The PDK used here is ASAP7 with modified .lib files: the timing, capacitance and power values were changed, while the .lef, .gds and wire RC files are unchanged. All results below are for the modified .lib, and differ from what the original PDK gives.

<file path="src/rtl/bitblaster_pkg.sv">
// Shared types for the register-file sequencer: FSM states, opcodes and IR field positions.
package bitblaster_pkg;

    localparam int IR_W   = 10;
    localparam int OP_MSB = 9;
    localparam int OP_LSB = 6;
    localparam int RX_MSB = 5;
    localparam int RX_LSB = 4;
    localparam int RY_MSB = 3;
    localparam int RY_LSB = 2;

    typedef enum logic [1:0] {
        T0 = 2'd0,
        T1 = 2'd1,
        T2 = 2'd2,
        T3 = 2'd3
    } state_t;

    // 1011-1111 are all NOP
    typedef enum logic [3:0] {
        OP_LOAD = 4'b0000,
        OP_MOV  = 4'b0001,
        OP_ADD  = 4'b0010,
        OP_SUB  = 4'b0011,
        OP_NOT  = 4'b0100,
        OP_AND  = 4'b0101,
        OP_OR   = 4'b0110,
        OP_XOR  = 4'b0111,
        OP_SHL  = 4'b1000,
        OP_SHR  = 4'b1001,
        OP_ASR  = 4'b1010
    } opcode_t;

    function automatic logic is_alu(input logic [3:0] op);
        return (op >= OP_ADD) && (op <= OP_ASR);
    endfunction

    function automatic logic is_binary(input logic [3:0] op);
        return (op == OP_ADD) || (op == OP_SUB) || (op == OP_AND) ||
               (op == OP_OR)  || (op == OP_XOR);
    endfunction

endpackage

</file>
<file path="src/rtl/regfile_sequencer_edge.sv">
// Purpose: one-cycle pulse on a 0->1 transition of a level input.
// Latency: pulse is combinational in the cycle the input first reads high.
// Backpressure: none; the history flop tracks the input every cycle.
module rising_edge_detect (
    input  logic CLKb,
    input  logic Rst,
    input  logic sig,
    output logic pulse,
    output logic sig_q
);

    always_ff @(posedge CLKb) begin
        if (Rst) begin
            sig_q <= 1'b0;
        end else begin
            sig_q <= sig;
        end
    end

    assign pulse = sig & ~sig_q;

endmodule

</file>
<file path="src/rtl/regfile_sequencer.sv">
// Purpose: control sequencer for a 4-register datapath with one shared bus and an A/G ALU.
// Latency: Done 1 cycle after accept for LOAD/MOV/NOP, 3 cycles for ALU ops.
// Backpressure: Exec edges are ignored while Busy; the requester waits for Done.
module regfile_sequencer
    import bitblaster_pkg::*;
(
    input  logic             CLKb,
    input  logic             Rst,
    input  logic             Exec,
    input  logic [IR_W-1:0]  INSTR,
    output logic             ENW,
    output logic             ENR0,
    output logic             ENR1,
    output logic [1:0]       WRA,
    output logic [1:0]       RDA0,
    output logic [1:0]       RDA1,
    output logic             IRload,
    output logic             ExtEn,
    output logic             Ain,
    output logic             Gin,
    output logic             Gout,
    output logic [3:0]       FN,
    output logic             Busy,
    output logic             Done
);

    state_t            state;
    state_t            state_nx;
    logic [IR_W-1:0]   ir;
    logic              exec_pulse;
    logic              exec_q;
    logic              accept;
    logic [3:0]        op;
    logic [1:0]        rx;
    logic [1:0]        ry;
    logic              unused_ir;

    rising_edge_detect u_exec_edge (
        .CLKb  (CLKb),
        .Rst   (Rst),
        .sig   (Exec),
        .pulse (exec_pulse),
        .sig_q (exec_q)
    );

    // Reset wins over a coincident request, so no IR load is advertised under reset.
    assign accept = (state == T0) & exec_pulse & ~Rst;

    assign op        = ir[OP_MSB:OP_LSB];
    assign rx        = ir[RX_MSB:RX_LSB];
    assign ry        = ir[RY_MSB:RY_LSB];
    assign unused_ir = &{1'b0, ir[1:0], exec_q};

    always_ff @(posedge CLKb) begin
        if (Rst) begin
            state <= T0;
            ir    <= '0;
        end else begin
            state <= state_nx;
            if (accept) begin
                ir <= INSTR;
            end
        end
    end

    always_comb begin
        state_nx = state;
        ENW      = 1'b0;
        ENR0     = 1'b0;
        ENR1     = 1'b0;
        WRA      = 2'b00;
        RDA0     = 2'b00;
        RDA1     = 2'b00;
        IRload   = 1'b0;
        ExtEn    = 1'b0;
        Ain      = 1'b0;
        Gin      = 1'b0;
        Gout     = 1'b0;
        FN       = 4'b0000;
        Done     = 1'b0;
        case (state)
            T0: begin
                if (accept) begin
                    IRload   = 1'b1;
                    state_nx = T1;
                end
            end
            T1: begin
                if (op == OP_LOAD) begin
                    ExtEn    = 1'b1;
                    ENW      = 1'b1;
                    WRA      = rx;
                    Done     = 1'b1;
                    state_nx = T0;
                end else if (op == OP_MOV) begin
                    ENR0     = 1'b1;
                    RDA0     = ry;
                    ENW      = 1'b1;
                    WRA      = rx;
                    Done     = 1'b1;
                    state_nx = T0;
                end else if (is_alu(op)) begin
                    ENR0     = 1'b1;
                    RDA0     = rx;
                    Ain      = 1'b1;
                    state_nx = T2;
                end else begin
                    Done     = 1'b1;
                    state_nx = T0;
                end
            end
            T2: begin
                Gin = 1'b1;
                FN  = op;
                if (is_binary(op)) begin
                    ENR1 = 1'b1;
                    RDA1 = ry;
                end
                state_nx = T3;
            end
            T3: begin
                Gout     = 1'b1;
                ENW      = 1'b1;
                WRA      = rx;
                Done     = 1'b1;
                state_nx = T0;
            end
            default: state_nx = T0;
        endcase
    end

    assign Busy = (state != T0);

endmodule

</file>
<file path="config.mk">
export PLATFORM = asap7
export DESIGN_NAME = regfile_sequencer
export DESIGN_NICKNAME = d
export VERILOG_FILES = /design/src/rtl/bitblaster_pkg.sv /design/src/rtl/regfile_sequencer_edge.sv /design/src/rtl/regfile_sequencer.sv
export SDC_FILE = /design/constraint.sdc
export NUM_CORES = 1
export LEC_CHECK = 0
export ABC_AREA = 0
export BUFFER_PORTS_ARGS = -buffer_cell BUFx2_ASAP7_75t_R
export CORE_AREA = 1 1 5.6 5.8
export CORNER = TC
export CTS_CLUSTER_SIZE = 40
export DETAILED_ROUTE_END_ITERATION = 8
export DIE_AREA = 0 0 6.6 6.8
export PLACE_DENSITY = 0.8
export SETUP_SLACK_MARGIN = 50.0
export SLEW_MARGIN = 20
export SYNTH_ARGS = -nofsm -noshare
export SYNTH_HDL_FRONTEND = slang
export SYNTH_SLANG_ARGS = --single-unit
export TC_NLDM_LIB_FILES = /design/modified/asap7sc7p5t_AO_RVT_TT_nldm_211120.lib /design/modified/asap7sc7p5t_INVBUF_RVT_TT_nldm_220122.lib /design/modified/asap7sc7p5t_OA_RVT_TT_nldm_211120.lib /design/modified/asap7sc7p5t_SIMPLE_RVT_TT_nldm_211120.lib /design/modified/asap7sc7p5t_SEQ_RVT_TT_nldm_220123.lib
</file>
<file path="constraint.sdc">
# times in ps, capacitances in fF
create_clock -name CLKb -period 603 [get_ports CLKb]
set_input_delay 30.15 -clock CLKb [delete_from_list [all_inputs] [get_ports CLKb]]
set_output_delay 30.15 -clock CLKb [all_outputs]
set_load 3 [all_outputs]
</file>
<file path="asap7_excerpts/config.mk">
# Excerpt of asap7/config.mk
# A value set with ?= is a default, which the design's own settings replace.
export DONT_USE_CELLS          = *x1p*_ASAP7* *xp*_ASAP7*
export DONT_USE_CELLS          += SDF* ICG*
export IO_PLACER_H             ?= M4
export IO_PLACER_V             ?= M5
export PLACE_DENSITY ?= 0.60
export MIN_ROUTING_LAYER       ?= M2
export MIN_CLK_ROUTING_LAYER   ?= M4
export MAX_ROUTING_LAYER       ?= M7
</file>
<file path="asap7_excerpts/tech.lef">
# Excerpt of asap7/lef/asap7_tech_1x_201209.lef
LAYER M2
  TYPE ROUTING ;
  DIRECTION HORIZONTAL ;
  WIDTH 0.018 ;
  PITCH 0.045 0.036 ;
END M2
LAYER M3
  TYPE ROUTING ;
  DIRECTION VERTICAL ;
  PITCH 0.036 ;
  WIDTH 0.018 ;
END M3
LAYER M4
  TYPE ROUTING ;
  DIRECTION HORIZONTAL ;
  PITCH 0.048 ;
  WIDTH 0.024 ;
END M4
LAYER M5
  TYPE ROUTING ;
  DIRECTION VERTICAL ;
  PITCH 0.048 ;
  WIDTH 0.024 ;
END M5
LAYER M6
  TYPE ROUTING ;
  DIRECTION HORIZONTAL ;
  PITCH 0.064 ;
  WIDTH 0.032 ;
END M6
LAYER M7
  TYPE ROUTING ;
  DIRECTION VERTICAL ;
  PITCH 0.064 ;
  WIDTH 0.032 ;
  TYPE ROUTING ;
  DIRECTION VERTICAL ;
END M7
# Excerpt of asap7/lef/asap7sc7p5t_28_R_1x_220121a.lef
SITE asap7sc7p5t
  CLASS CORE ;
  SIZE 0.054 BY 0.270 ;
END asap7sc7p5t
</file>
<file path="asap7_excerpts/setRC.tcl">
# Excerpt of asap7/setRC.tcl
# Resistance in kohm and capacitance in fF, per um of wire. Final timing uses extracted values instead.
set_layer_rc -layer M2 -resistance 4.62311E-02 -capacitance 1.84542E-01
set_layer_rc -layer M3 -resistance 3.63251E-02 -capacitance 1.53955E-01
set_layer_rc -layer M4 -resistance 2.03083E-02 -capacitance 1.89434E-01
set_layer_rc -layer M5 -resistance 1.93005E-02 -capacitance 1.71593E-01
set_layer_rc -layer M6 -resistance 1.18619E-02 -capacitance 1.76146E-01
set_layer_rc -layer M7 -resistance 1.25311E-02 -capacitance 1.47030E-01
set_wire_rc -signal -resistance 3.23151E-02 -capacitance 1.73323E-01
set_wire_rc -clock -resistance 5.13971E-02 -capacitance 1.44549E-01
</file>
<file path="asap7_excerpts/modified/cells.lib">
/* Modified .lib (not the original ASAP7 values) */
/* An excerpt, not the whole library; the values are the modified ones that the flow read. Cells:
   for some kinds of gate, the type with the most total area after synthesis of run 1. Some cells of
   the worst setup path after synthesis of run 1 are included. Some of that path's arcs have their
   delay table, with only the index points near the path's slews and loads. Further tables are
   examples, with their first few index points only. Units and nominal conditions, the same in each
   file, are given once. Other cells, attributes and tables are omitted. */
/* /design/modified/asap7sc7p5t_AO_RVT_TT_nldm_211120.lib (modified) */
library (asap7sc7p5t_AO_RVT_TT_nldm_211120) {
  delay_model : table_lookup;
  capacitive_load_unit (1,ff);
  leakage_power_unit : "1pW";
  time_unit : "1ps";
  voltage_unit : "1V";
  input_threshold_pct_fall : 50;
  input_threshold_pct_rise : 50;
  nom_voltage : 0.7;
  output_threshold_pct_fall : 50;
  output_threshold_pct_rise : 50;
  slew_lower_threshold_pct_fall : 10;
  slew_lower_threshold_pct_rise : 10;
  slew_upper_threshold_pct_fall : 90;
  slew_upper_threshold_pct_rise : 90;
  lu_table_template (delay_template_7x7_x1) {
    variable_1 : input_net_transition;
    variable_2 : total_output_net_capacitance;
  }
  power_lut_template (power_template_7x7_x1) {
    variable_1 : input_transition_time;
    variable_2 : total_output_net_capacitance;
  }
  cell (AO21x1_ASAP7_75t_R) {
    area : 0.08748;
    leakage_power () {
      value : 65.5198;
    }
    pin (Y) {
      direction : output;
      function : "(A1 * A2) + (B)";
      timing () {
        related_pin : "A1";
        timing_sense : positive_unate;
        timing_type : combinational;
        cell_rise (delay_template_7x7_x1) {
          index_1 ("5, 10");
          index_2 ("0.72, 1.44");
          values ( \
            "24.7379, 29.5933", \
            "26.3816, 31.2347" \
          );
        }
      }
      internal_power () {
        related_pin : "B";
        when : "(!A1 * !A2)";
        rise_power (power_template_7x7_x1) {
          index_1 ("5, 10, 20");
          index_2 ("0.72, 1.44, 2.88");
          values ( \
            "0.0636754, 0.0662294, 0.0683204", \
            "0.0610546, 0.0634643, 0.0656321", \
            "0.0584867, 0.0605176, 0.0632533" \
          );
        }
      }
    }
    pin (A1) {
      direction : input;
      capacitance : 0.556025;
      rise_capacitance : 0.556025;
      fall_capacitance : 0.547479;
    }
    pin (A2) {
      direction : input;
      capacitance : 0.57002;
      rise_capacitance : 0.57002;
      fall_capacitance : 0.56961;
    }
    pin (B) {
      direction : input;
      capacitance : 0.570737;
      rise_capacitance : 0.56451;
      fall_capacitance : 0.570737;
    }
  }
}
/* /design/modified/asap7sc7p5t_INVBUF_RVT_TT_nldm_220122.lib (modified) */
library (asap7sc7p5t_INVBUF_RVT_TT_nldm_211120) {
  lu_table_template (delay_template_7x7_x1) {
    variable_1 : input_net_transition;
    variable_2 : total_output_net_capacitance;
  }
  cell (BUFx12f_ASAP7_75t_R) {
    area : 0.26244;
    leakage_power () {
      value : 368.345;
    }
    pin (Y) {
      direction : output;
      function : "A";
      timing () {
        related_pin : "A";
        timing_sense : positive_unate;
        timing_type : combinational;
        cell_rise (delay_template_7x7_x1) {
          index_1 ("5, 10, 20");
          index_2 ("5.76, 11.52");
          values ( \
            "26.1203, 30.5733", \
            "29.1729, 33.6208", \
            "34.7337, 39.1603" \
          );
        }
      }
    }
    pin (A) {
      direction : input;
      capacitance : 2.81146;
      rise_capacitance : 2.81146;
      fall_capacitance : 2.80969;
    }
  }
  cell (INVx1_ASAP7_75t_R) {
    area : 0.04374;
    leakage_power () {
      value : 32.7416;
    }
    pin (Y) {
      direction : output;
      function : "!A";
      timing () {
        related_pin : "A";
        timing_sense : negative_unate;
        timing_type : combinational;
        cell_fall (delay_template_7x7_x1) {
          index_1 ("20, 40, 80, 160");
          index_2 ("2.88, 5.76, 11.52");
          values ( \
            "33.8591, 50.9625, 85.3742", \
            "45.2331, 64.4902, 98.7252", \
            "61.0817, 86.7422, 125.187", \
            "81.6325, 117.26, 169.518" \
          );
        }
      }
    }
    pin (A) {
      direction : input;
      capacitance : 0.706718;
      rise_capacitance : 0.706718;
      fall_capacitance : 0.706398;
    }
  }
}
/* /design/modified/asap7sc7p5t_OA_RVT_TT_nldm_211120.lib (modified) */
library (asap7sc7p5t_OA_RVT_TT_nldm_211120) {
  lu_table_template (delay_template_7x7_x1) {
    variable_1 : input_net_transition;
    variable_2 : total_output_net_capacitance;
  }
  cell (OAI22x1_ASAP7_75t_R) {
    area : 0.1458;
    leakage_power () {
      value : 131.958;
    }
    pin (Y) {
      direction : output;
      function : "(!A1 * !A2) + (!B1 * !B2)";
      timing () {
        related_pin : "A1";
        timing_sense : negative_unate;
        timing_type : combinational;
        cell_rise (delay_template_7x7_x1) {
          index_1 ("5, 10");
          index_2 ("0.72, 1.44, 2.88");
          values ( \
            "12.5954, 16.2011, 23.2414", \
            "14.1149, 17.7314, 24.8291" \
          );
        }
      }
    }
    pin (A1) {
      direction : input;
      capacitance : 1.15589;
      rise_capacitance : 1.13856;
      fall_capacitance : 1.15589;
    }
    pin (A2) {
      direction : input;
      capacitance : 1.30486;
      rise_capacitance : 1.30486;
      fall_capacitance : 1.30279;
    }
    pin (B1) {
      direction : input;
      capacitance : 1.05705;
      rise_capacitance : 1.05523;
      fall_capacitance : 1.05705;
    }
    pin (B2) {
      direction : input;
      capacitance : 1.21153;
      rise_capacitance : 1.21153;
      fall_capacitance : 1.1948;
    }
  }
}
/* /design/modified/asap7sc7p5t_SIMPLE_RVT_TT_nldm_211120.lib (modified) */
library (asap7sc7p5t_SIMPLE_RVT_TT_nldm_211120) {
  lu_table_template (delay_template_7x7_x1) {
    variable_1 : input_net_transition;
    variable_2 : total_output_net_capacitance;
  }
  power_lut_template (power_template_7x7_x1) {
    variable_1 : input_transition_time;
    variable_2 : total_output_net_capacitance;
  }
  cell (AND5x2_ASAP7_75t_R) {
    area : 0.2916;
    leakage_power () {
      value : 69.5486;
    }
    pin (Y) {
      direction : output;
      function : "(A * B * C * D * E)";
      timing () {
        related_pin : "A";
        timing_sense : positive_unate;
        timing_type : combinational;
        cell_rise (delay_template_7x7_x1) {
          index_1 ("5, 10");
          index_2 ("5.76, 11.52");
          values ( \
            "50.1988, 66.3485", \
            "51.5265, 67.6681" \
          );
        }
      }
    }
    pin (A) {
      direction : input;
      capacitance : 1.10713;
      rise_capacitance : 1.10063;
      fall_capacitance : 1.10713;
    }
    pin (B) {
      direction : input;
      capacitance : 1.05336;
      rise_capacitance : 1.05336;
      fall_capacitance : 1.01546;
    }
    pin (C) {
      direction : input;
      capacitance : 1.08538;
      rise_capacitance : 1.08538;
      fall_capacitance : 1.04675;
    }
    pin (D) {
      direction : input;
      capacitance : 1.05186;
      rise_capacitance : 1.05186;
      fall_capacitance : 1.00641;
    }
    pin (E) {
      direction : input;
      capacitance : 1.03778;
      rise_capacitance : 1.03778;
      fall_capacitance : 0.994114;
    }
  }
  cell (NAND2x1_ASAP7_75t_R) {
    area : 0.08748;
    leakage_power () {
      value : 49.2672;
    }
    pin (Y) {
      direction : output;
      function : "(!A) + (!B)";
      timing () {
        related_pin : "A";
        timing_sense : negative_unate;
        timing_type : combinational;
        cell_rise (delay_template_7x7_x1) {
          index_1 ("40, 80, 160");
          index_2 ("5.76, 11.52");
          values ( \
            "69.5173, 105.412", \
            "92.7716, 129.787", \
            "127.976, 176.209" \
          );
        }
      }
    }
    pin (A) {
      direction : input;
      capacitance : 1.23773;
      rise_capacitance : 1.23773;
      fall_capacitance : 1.19246;
    }
    pin (B) {
      direction : input;
      capacitance : 1.23791;
      rise_capacitance : 1.23605;
      fall_capacitance : 1.23791;
    }
  }
  cell (NOR3x1_ASAP7_75t_R) {
    area : 0.16038;
    leakage_power () {
      value : 71.2014;
    }
    pin (Y) {
      direction : output;
      function : "(!A * !B * !C)";
      timing () {
        related_pin : "A";
        timing_sense : negative_unate;
        timing_type : combinational;
        cell_rise (delay_template_7x7_x1) {
          index_1 ("5, 10, 20");
          index_2 ("0.72, 1.44");
          values ( \
            "12.6454, 16.7685", \
            "14.5039, 18.7414", \
            "17.8115, 22.6846" \
          );
        }
      }
      internal_power () {
        related_pin : "C";
        rise_power (power_template_7x7_x1) {
          index_1 ("5, 10");
          index_2 ("0.72, 1.44, 2.88");
          values ( \
            "0.584103, 0.584939, 0.586929", \
            "0.58115, 0.583176, 0.58449" \
          );
        }
      }
    }
    pin (A) {
      direction : input;
      capacitance : 1.72375;
      rise_capacitance : 1.72375;
      fall_capacitance : 1.71972;
    }
    pin (B) {
      direction : input;
      capacitance : 1.67446;
      rise_capacitance : 1.60733;
      fall_capacitance : 1.67446;
    }
    pin (C) {
      direction : input;
      capacitance : 1.61811;
      rise_capacitance : 1.5439;
      fall_capacitance : 1.61811;
    }
  }
  cell (OR3x1_ASAP7_75t_R) {
    area : 0.08748;
    pin (Y) {
      direction : output;
      function : "(A) + (B) + (C)";
      timing () {
        related_pin : "B";
        timing_sense : positive_unate;
        timing_type : combinational;
        cell_rise (delay_template_7x7_x1) {
          index_1 ("80, 160");
          index_2 ("1.44, 2.88, 5.76");
          values ( \
            "33.9593, 40.3212, 52.7093", \
            "41.8039, 48.1989, 60.6009" \
          );
        }
      }
    }
    pin (A) {
      direction : input;
      capacitance : 0.703896;
      rise_capacitance : 0.703896;
      fall_capacitance : 0.7014;
    }
    pin (B) {
      direction : input;
      capacitance : 0.658144;
      rise_capacitance : 0.644674;
      fall_capacitance : 0.658144;
    }
    pin (C) {
      direction : input;
      capacitance : 0.658484;
      rise_capacitance : 0.643758;
      fall_capacitance : 0.658484;
    }
  }
  cell (OR4x1_ASAP7_75t_R) {
    area : 0.10206;
    leakage_power () {
      value : 43.5252;
    }
    pin (Y) {
      direction : output;
      function : "(A) + (B) + (C) + (D)";
    }
    pin (A) {
      direction : input;
      capacitance : 0.709448;
      rise_capacitance : 0.709448;
      fall_capacitance : 0.705073;
    }
    pin (B) {
      direction : input;
      capacitance : 0.656707;
      rise_capacitance : 0.643878;
      fall_capacitance : 0.656707;
    }
    pin (C) {
      direction : input;
      capacitance : 0.651855;
      rise_capacitance : 0.639065;
      fall_capacitance : 0.651855;
    }
    pin (D) {
      direction : input;
      capacitance : 0.675006;
      rise_capacitance : 0.660202;
      fall_capacitance : 0.675006;
    }
  }
}
/* /design/modified/asap7sc7p5t_SEQ_RVT_TT_nldm_220123.lib (modified) */
library (asap7sc7p5t_SEQ_RVT_TT_nldm_220123) {
  lu_table_template (delay_template_7x7) {
    variable_1 : input_net_transition;
    variable_2 : total_output_net_capacitance;
  }
  power_lut_template (passive_power_template_7x1) {
    variable_1 : input_transition_time;
  }
  cell (DFFHQNx1_ASAP7_75t_R) {
    area : 0.2916;
    leakage_power () {
      value : 89.5974;
    }
    pin (QN) {
      direction : output;
      function : "IQN";
      timing () {
        related_pin : "CLK";
        timing_sense : non_unate;
        timing_type : rising_edge;
        cell_rise (delay_template_7x7) {
          index_1 ("5, 10");
          index_2 ("5.76, 11.52");
          values ( \
            "145.275, 192.308", \
            "148.72, 195.753" \
          );
        }
      }
    }
    pin (CLK) {
      direction : input;
      capacitance : 0.498473;
      rise_capacitance : 0.49819;
      fall_capacitance : 0.498473;
      internal_power () {
        when : "(!D * !QN)";
        fall_power (passive_power_template_7x1) {
          index_1 ("5, 10");
          values ( \
            "0.430378, 0.427804" \
          );
        }
      }
    }
    pin (D) {
      direction : input;
      capacitance : 0.586763;
      rise_capacitance : 0.586763;
      fall_capacitance : 0.583491;
    }
    ff (IQN,IQNN) {
      clocked_on : "CLK";
      next_state : "!D";
    }
  }
}
</file>
Results with the modified .lib:
The excerpt's cells in the synthesized netlist of run 1

Instances and area:

| cell             | count | area (um^2) |
|---|---|---|
| DFFHQNx1         | 11    | 3.208 |
| NOR3x1           | 8     | 1.283 |
| AO21x1           | 9     | 0.787 |
| BUFx12f          | 3     | 0.787 |
| AND5x2           | 1     | 0.292 |
| OAI22x1          | 2     | 0.292 |
| INVx1            | 6     | 0.262 |
| NAND2x1          | 3     | 0.262 |
| OR4x1            | 1     | 0.102 |
| OR3x1            | 1     | 0.087 |
| other types (15) | 26    | 2.595 |
| all cells        | 71    | 9.958 |

Cell delays on the worst setup path before layout of run 1

No wires, ideal clock.

Kind: flip-flop to output port
Launch clock arrival: 0.0 ps

Arc by arc:

| cell     | pins    | edges      | input transition (ps) | output load (fF) | cell delay (ps) | arrival at the output (ps) |
|---|---|---|---|---|---|---|
| DFFHQNx1 | CLK->QN | rise->rise | 0.0                   | 5.96             | 143.5           | 143.5 |
| INVx1    | A->Y    | rise->fall | 124.2                 | 4.38             | 88.7            | 232.2 |
| NAND2x1  | A->Y    | fall->rise | 102.5                 | 6.31             | 106.5           | 338.7 |
| OR3x1    | B->Y    | rise->rise | 127.2                 | 3.37             | 47.1            | 385.8 |
| INVx1    | A->Y    | rise->fall | 36.2                  | 3.00             | 43.9            | 429.6 |

Arrival: 429.6 ps
Data required time: 572.8 ps
Setup slack: 143.2 ps

Results with the modified .lib:
==> results.tsv, run 1 <==
stage	metric	value	unit
timing	finalSetupTns	0	ps
timing	skew	4.29	ps
yosys	synth_flop_cell	DFFHQNx1	
layout	area_growth	33.4	%
timing	fin_crit_sh	84.1	%
yosys	yosysSeqAreaShare	32.2	%
timing	max_freq	1.97	GHz
worst_setup_path	crit_arrival	477	ps
die	design.core.area	20.8	um^2
timing	hold_viol	0	
cts	clkTransAtPathRegs	36	ps
cts	clockBufferDepth	2	
timing	timing.final.max_slew_violations	0	
detailed_routing	wl_m4	28	um
detailed_routing	vias	762	
detailed_routing	drtIter0Drc	25	
pwr	peakVddDrop	0.918	mV
cts	clock_latency	75	ps
die	die_width	6.60	um
layout	stdcell_count	144	
detailed_routing	wl_per_cell	1.23	um
pwr	p_per_area	3430	nW/um^2
yosys	ys_ff_latch	11	
place	placedCellCount	129	
yosys	syn-mean-instance-area	0.140	um^2
die	dieArea	44.9	um^2
flow_run	cap_violations	0	
yosys	synth_area_leaders	DFFHQNx1, NOR3x1, AO21x1	
cts	clock_sinks	11	
global_route	gr-usage-all-layers	5.44	%
yosys	yosysMostFrequentCell	DFFHQNx1	
worst_setup_path	endpoint_kind	output port	
worst_setup_path	cp_max_fo	10	
global_route	grt_max_degree	18	
cts	cts_tree	done	
yosys	netlist-cell-type-count	25	
hold_path	hp-class	input pin to flip-flop	
worst_setup_path	cp-start-kind	flip-flop	
detailed_routing	vias_per_cell	5.29	
place	gp_congestion	0.518	
timing	worst_pin_slew	163	ps
timing	maxSlewHeadroom	49.2	%
die	rows	17	
die	ios	33	
detailed_routing	drc_errors	0	
yosys	yosys_warnings	1	
yosys	synth_nets	84	
timing	rsz0062_at_grt	no	
run_status	status	completed	
global_route	grt_pass1_wl	298	um
timing	setup_violations	0	
place	hpwl	141	um
pwr	p_total	45.5	uW
yosys	synth_cells	71	
layout	fin_nets	124	
cts	cts_made_buffers	3	
detailed_routing	dr_wl_m3	75	um
place	placed_area	12.1	um^2
detailed_routing	wirelength	177	um
detailed_routing	firstDrtPassIters	2	
yosys	synthTopCellsByCount	DFFHQNx1, AO21x1, NOR2x1, NOR3x1, INVx1	
yosys	ys_async_sr_fraction	0	%
place	portBuffers	30	
global_route	grt_pass1_vias	785	
yosys	synth_top_area_share	32.2	%
worst_setup_path	reg2reg_slack	191	ps
yosys	synth_largest_area_cell	DFFHQNx1	
detailed_routing	drt-m2-wl	63	um
layout	num_antenna_cells	0	
cts	ctsRootBufferMaster	BUFx2	
worst_setup_path	required	573	ps
timing	period_needed	507	ps
layout	drive_gt1_share	50.9	%
die	initial_core_util	47.8	%
pwr	p_leak	0.00573	uW
worst_setup_path	crit_type	flip-flop to output port	
global_route	grt_overflow_total	0	
layout	stdcell_area	13.3	um^2
yosys	syn_area	9.96	um^2
detailed_routing	ant_nets	0	
die	die_h	6.80	um
cts	cts_max_level	1	
layout	utilization	63.8	%
power by group:
part           switching, uW  internal, uW
clock network           7.39          4.82
registers               3.22          17.7
logic                   7.59          4.73
cell usage in the layout (no fill, tap or decap):
| cell type | count |
|---|---|
| NOR3x1 | 8 |
| AND5x2 | 1 |
| AO21x2 | 1 |
| OAI22x1 | 2 |
| NOR2x1 | 9 |
| OAI21x1 | 1 |
| AND5x1 | 1 |
| OA211x2 | 1 |
| INVx1 | 5 |
| BUFx2 | 43 |
| AO21x1 | 9 |
| DFFHQNx1 | 9 |
| OR4x1 | 1 |
| NAND2x1 | 2 |
| OA21x2 | 1 |
| OR2x2 | 1 |
| AOI21x1 | 3 |
| INVx5 | 1 |
| DFFHQNx2 | 2 |
| INVx2 | 1 |
| BUFx3 | 2 |
| AND2x2 | 1 |
| AND3x1 | 2 |
| NAND2x2 | 1 |
| NAND3x1 | 1 |
| OR3x1 | 1 |
state kept, by name, summed over array words and instances, names as in the netlist:
name,count
ir,8
state,2
u_exec_edge.sig_q,1
final cells by class:
cell class | instances | area, um^2
Timing Repair Buffer | 41 | 3.02
Inverter | 7 | 0.379
Multi-Input combinational cell | 47 | 5.37
Tap cell | 34 | 0.991
Clock buffer | 4 | 0.292
Fill cell | 119 | 7.54
Sequential cell | 11 | 3.24
critical path, cell delays in order, from the launching register on:
cell and delay (ps):
DFFHQNx2 191, NAND2x2 84, OR3x1 45, NOR2x1 22
BUFx2 57
repair_timing:
item	CTS	global route
setup endpoints to repair	11	4
resized for setup	3	1
hold buffers	9	0
setup buffers	1	1
endpoints found under the hold margin	9	0
cloned	0	0
routing by layer:
layer	vias to the layer above	part of all wire (%)	global-route usage (%)
M7	-	0	0
M6	0	0	0
M5	0	5.1	2.91
M4	13	16	4.39
M3	43	42	9.96
M2	388	36	9.73
M1	318	-	-
metrics by stage:
stage	hold slack (ps)	setup WS (ps)
CTS	6.23	60.5
global placement	69.5	76.3
finish	7.35	96.0
global route	1.97	74.8
floorplan	32.5	143
detailed placement	70.1	77.5
worst paths after layout:
check,start,to,cells after the start
worst max-delay path,state[0]$_SDFFE_PP0P_,RDA1[1],4
worst min-delay path,INSTR[4],ir[4]$_SDFFE_PP0P_,3
worst max register to register,state[0]$_SDFFE_PP0P_,ir[8]$_SDFFE_PP0P_,3
worst min register to register,u_exec_edge.sig_q$_SDFF_PP0_,state[0]$_SDFFE_PP0P_,2
cells by family (layout without fill, tap and decap cells):
group                  count (synthesis)  count (layout)  synth area share [%]
AOI/OAI and AO/OA                     18              18                  18.7
buffers and inverters                 13              52                  14.5
DFF                                   11              11                  32.2
and+or+nand+nor                       29              29                  34.6
Note: power is estimated with default switching activity, not from simulation.
==> run 2, diff against run 1 <==
CORE_AREA = 1 1 5.7 5.9   (was 1 1 5.6 5.8)
DIE_AREA = 0 0 6.7 6.9   (was 0 0 6.6 6.8)
PLACE_DENSITY = 0.77   (was 0.8)
clock period = 530 ps   (was 603 ps; I/O delays follow)
Results with the modified .lib:
==> run 2 against run 1 <==
  * Clock power up 17%
  * First-iteration DRC count down 20%
  * Critical path depth increased by 1
  * Sequential share of layout area shrank 2.4 points
  * Power rose by 21%
  * Wire length rose by 12%
  * Register-to-register slack worse by 64 ps
  * Core utilization is 5.8 points higher
  * Clock-buffer cell count unchanged
  * Critical path type unchanged
  * Critical endpoint is now ENR1
  * Largest power group unchanged
  * Highest routed layer unchanged
==> results.tsv, run 2 (synthesis gave the netlist of run 1 again) <==
stage	metric	value	unit
run_status	status	completed	
timing	timing.final.max_slew_violations	0	
timing	rsz0062_at_grt	yes	
die	rows	17	
die	die_width	6.70	um
global_route	grt_pass1_vias	796	
worst_setup_path	ff2ff_path_depth	5	
layout	ff_latch_area	3.25	um^2
layout	multi_input_area	5.38	um^2
cts	clockBufferDepth	2	
layout	drive_gt1_share	59.5	%
timing	skew	5.54	ps
timing	hold_viol	0	
cts	ctsRootBufferMaster	BUFx2	
worst_setup_path	cp_max_fo	6	
global_route	grt_max_degree	18	
place	portBuffers	30	
timing	worst_slack	53.9	ps
cts	clkTransAtPathRegs	39	ps
worst_setup_path	cp-start-kind	flip-flop	
worst_setup_path	endpoint_kind	output port	
timing	maxSlewHeadroom	52.1	%
layout	utilization	69.6	%
die	dieArea	46.2	um^2
place	gp_congestion	0.502	
flow_run	cap_violations	0	
pwr	internal_power	33.1	uW
detailed_routing	wl_per_cell	1.24	um
layout	fin_nets	140	
global_route	grt_overflow_total	0	
pwr	p_comb_share	31.6	%
detailed_routing	wl_m4	26	um
detailed_routing	drc_errors	0	
detailed_routing	wirelength	198	um
layout	largest_register_ffs	8	
timing	fin_crit_sh	89.8	%
worst_setup_path	crit_type	flip-flop to output port	
die	design.core.area	21.3	um^2
timing	finalSetupTns	0	ps
detailed_routing	vias_per_cell	5.11	
timing	whs	0.767	ps
die	die_h	6.90	um
layout	num_antenna_cells	0	
timing	max_freq	2.10	GHz
worst_setup_path	required	503	ps
hold_path	whs_path_depth	3	
cts	clock_sinks	11	
place	hpwl	146	um
global_route	grt_pass1_wl	313	um
timing	worst_pin_slew	153	ps
layout	top_register	ir	
pwr	switching_power	22.1	uW
pwr	swShare	40.0	%
timing	period_needed	476	ps
layout	layout_commonest_cell	BUFx2	
die	initial_core_util	46.7	%
timing	setup_violations	0	
pwr	clockPowerShare	25.9	%
detailed_routing	drt-m2-wl	64	um
detailed_routing	vias	818	
detailed_routing	ant_nets	0	
die	ios	33	
pwr	power.share.sequential	42.4	%
layout	nFillCells	121	
cts	clock_latency	76	ps
pwr	peakVddDrop	1.31	mV
pwr	p_leak	0.00717	uW
layout	area_growth	48.9	%
worst_setup_path	crit_arrival	450	ps
detailed_routing	drtIter0Drc	20	
cts	cts_made_buffers	3	
global_route	gr-usage-all-layers	5.34	%
detailed_routing	dr_wl_m3	92	um
layout	reg_top3	ir (8), state (2), u_exec_edge.sig_q (1)	
place	preCtsSetupSlack	77.0	ps
detailed_routing	top_layer	M5	
cts	cts_max_level	1	
hold_path	hp-class	input pin to flip-flop	
detailed_routing	firstDrtPassIters	2	
cts	cts_tree	done	
layout	final_cell_mix	BUFx2, BUFx3, NOR2x1	
pwr	p_per_area	3720	nW/um^2
==> run 2: cell count changes in the layout (fill, tap and decap cells not counted) <==
cell	previous run	this run
BUFx6f	0	1
AO21x1	9	8
BUFx2	43	40
AO21x2	1	2
DFFHQNx2	2	3
DFFHQNx1	9	8
INVx2	1	2
INVx1	5	4
BUFx3	2	20
==> run 2: final cells by class <==
class / instances / area share, %
clock buffers: 4 / 1.97
inverters: 7 / 2.65
multi-input cells: 47 / 36.3
flip-flops and latches: 11 / 21.9
well taps: 34 / 6.69
repair buffers: 57 / 30.5
==> run 2: through the flow <==
stage               cells  total power (uW)  cell area (um^2)
floorplan              71              36.0              9.96
global placement      131              37.5              12.2
detailed placement    131              37.7              12.2
CTS                   150              53.5              13.9
global route          160              57.0              14.8
finish                160              55.1              14.8
==> run 2: final timing paths <==
check	startpoint	endpoint	slack (ps)
max reg2reg	state[1]$_SDFFE_PP0P_	ir[8]$_SDFFE_PP0P_	127
max	ir[7]$_SDFFE_PP0P_	ENR1	54
min reg2reg	u_exec_edge.sig_q$_SDFF_PP0_	state[0]$_SDFFE_PP0P_	145
min	INSTR[4]	ir[4]$_SDFFE_PP0P_	0.8
==> run 2: repair_timing <==
item | CTS | global route
pin swaps | 1 | 4
setup buffers | 6 | 10
hold endpoints to repair | 10 | 0
hold buffers | 9 | 0
gates resized for setup | 5 | 5
setup endpoints to repair | 15 | 10
==> run 2: metal layers <==
layer	track usage [%]	vias up
M1	-	350
M2	9.91	409
M3	9.17	45
M4	3.68	14
M5	3.97	0
M6	0	0
M7	0	-
==> run 2: worst max-delay path: stages (launching register included) <==
cell and delay (ps):
DFFHQNx2 162, BUFx3 64, OA21x2 25, OR3x1 46, INVx1 30, BUFx3 46
==> run 2: power groups by stage <==
| stage | logic (uW) | clock network, uW | registers [uW] |
|---|---|---|---|
| detailed placement | 13.2 | 0 | 24.5 |
| floorplan | 12.8 | 0 | 23.2 |
| finish | 17.4 | 14.3 | 23.4 |
| CTS | 15.7 | 14.4 | 23.4 |
| global placement | 13.0 | 0 | 24.5 |
| global route | 18.3 | 15.1 | 23.6 |
==> run 3, diff against run 2 <==
CORE_AREA = 1 1 5.6 5.8   (was 1 1 5.7 5.9)
DIE_AREA = 0 0 6.6 6.8   (was 0 0 6.7 6.9)
PLACE_DENSITY = 0.8   (was 0.77)
clock period = 550 ps   (was 530 ps; I/O delays follow)
Results with the modified .lib:
==> run 3 against run 2 <==
  * Design area fell by 5.3%
  * Combinational power fell by 9%
  * Sequential power fell by 5%
  * Final cell count fell by 5.0%
  * Clock skew fell by 0.25 ps
  * Via count fell by 2.0%
  * Critical path depth fell by 1
  * Sequential share of layout area rose by 1.2 points
  * Hold slack improved by 2.8 ps
  * Wire length fell by 2.0%
  * Non-clock buffer count fell by 8
  * Setup slack improved by 11 ps
  * Critical path type unchanged
  * Critical endpoint is now WRA[0]
  * Largest cell class unchanged
==> results.tsv, run 3 (synthesis gave the netlist of run 1 again) <==
stage	metric	value	unit
run_status	status	completed	
cts	clock_latency	76	ps
detailed_routing	vias_per_cell	5.28	
layout	final_cell_mix	BUFx2, NOR2x1, AO21x1, NOR3x1, DFFHQNx1	
die	ios	33	
place	hpwl	147	um
pwr	p_per_area	3690	nW/um^2
timing	max_freq	2.06	GHz
worst_setup_path	ff2ff_path_depth	4	
cts	clock_sinks	11	
timing	skew	5.29	ps
detailed_routing	firstDrtPassIters	2	
hold_path	hp-class	input pin to flip-flop	
global_route	grt_pass1_vias	770	
die	initial_core_util	47.8	%
die	die_width	6.60	um
detailed_routing	wl_per_cell	1.28	um
timing	period_needed	485	ps
layout	nFillCells	127	
worst_setup_path	endpoint_kind	output port	
cts	cts_tree	done	
timing	finalSetupTns	0	ps
layout	layout_commonest_cell	BUFx2	
cts	ctsRootBufferMaster	BUFx2	
worst_setup_path	cp-start-kind	flip-flop	
worst_setup_path	required	523	ps
cts	cts_max_level	1	
layout	top_register	ir	
worst_setup_path	crit_type	flip-flop to output port	
timing	fin_crit_sh	88.1	%
timing	timing.final.max_slew_violations	0	
timing	setup_violations	0	
cts	clkTransAtPathRegs	38	ps
flow_run	cap_violations	0	
detailed_routing	vias	802	
timing	rsz0062_at_grt	no	
timing	whs	3.55	ps
layout	area_growth	41.0	%
layout	largest_register_ffs	8	
layout	num_antenna_cells	0	
cts	cts_made_buffers	3	
pwr	peakVddDrop	1.01	mV
timing	hold_viol	0	
die	dieArea	44.9	um^2
layout	drive_gt1_share	55.9	%
layout	fin_nets	132	
timing	worst_pin_slew	156	ps
detailed_routing	drc_errors	0	
worst_setup_path	cp_max_fo	7	
place	portBuffers	30	
detailed_routing	wirelength	194	um
detailed_routing	ant_nets	0	
global_route	grt_overflow_total	0	
global_route	grt_max_degree	18	
hold_path	whs_path_depth	3	
worst_setup_path	crit_arrival	457	ps
die	design.core.area	20.8	um^2
pwr	p_leak	0.00634	uW
die	die_h	6.80	um
layout	reg_top3	ir (8), state (2), u_exec_edge.sig_q (1)	
global_route	gr-usage-all-layers	5.71	%
detailed_routing	drtIter0Drc	21	
cts	clockBufferDepth	2	
timing	maxSlewHeadroom	51.3	%
place	gp_congestion	0.515	
die	rows	17	
global_route	grt_pass1_wl	315	um
## run 3: cell count changes in the layout (fill, tap and decap cells not counted)
cell	change
BUFx2	+5
BUFx3	-13
AO21x1	+1
AO21x2	-1
## run 3: cell type report
class	instances	area, um^2	share of cell area, %
multi-input cells	47	5.37	38.2
repair buffers	49	3.75	26.7
flip-flops and latches	11	3.25	23.2
well taps	34	0.991	7.06
inverters	7	0.394	2.80
clock buffers	4	0.292	2.08
## run 3: worst paths after layout
check                          startpoint                    end  slack [ps]
max                    ir[7]$_SDFFE_PP0P_                 WRA[0]          65
min                              INSTR[6]     ir[6]$_SDFFE_PP0P_           4
max reg2reg         state[1]$_SDFFE_PP0P_     ir[8]$_SDFFE_PP0P_         160
min reg2reg  u_exec_edge.sig_q$_SDFF_PP0_  state[0]$_SDFFE_PP0P_         144
## run 3: worst max-delay path, stage by stage (launching register included)
cell and delay [ps]:
DFFHQNx2 170, NAND3x1 65, AO21x1 61, NOR2x1 25
BUFx2 58
## run 3: per-layer routing
metal  wire length [um]  track usage, %  up-vias  part of all wire, %
M1                    -               -      334                    -
M2                   63            9.50      399                   32
M3                   90            11.0       55                   46
M4                   32            4.39       14                   16
M5                    8            3.42        0                  4.1
M6                    0               0        0                    0
M7                    0               0        -                    0
## run 3: power by group
group	total (uW)	internal (uW)	leakage [uW]	switching [uW]
clock network	13.6	5.29	0.000123	8.35
registers	22.3	19.5	0.00102	2.82
logic	15.8	6.15	0.00520	9.67
## run 3: metrics by stage
stage	cells	util [%]	setup WS [ps]	area, um^2	total power, uW
after floorplan	71	-	92.9	9.96	34.7
after global placement	132	59.2	130	12.3	36.3
after detailed placement	132	59.2	122	12.3	36.5
after CTS	146	65.0	54.2	13.5	51.0
after global routing	152	67.4	46.3	14.0	53.7
final	152	67.4	65.4	14.0	51.8
## run 3: what timing repair did
action                                  4_1_cts  5_1_grt
endpoints found under the setup margin       10        7
setup buffers                                 1        4
hold buffers                                  9        2
pin swaps                                     1        0
hold endpoints to repair                     10        2
resized for setup                             5        1
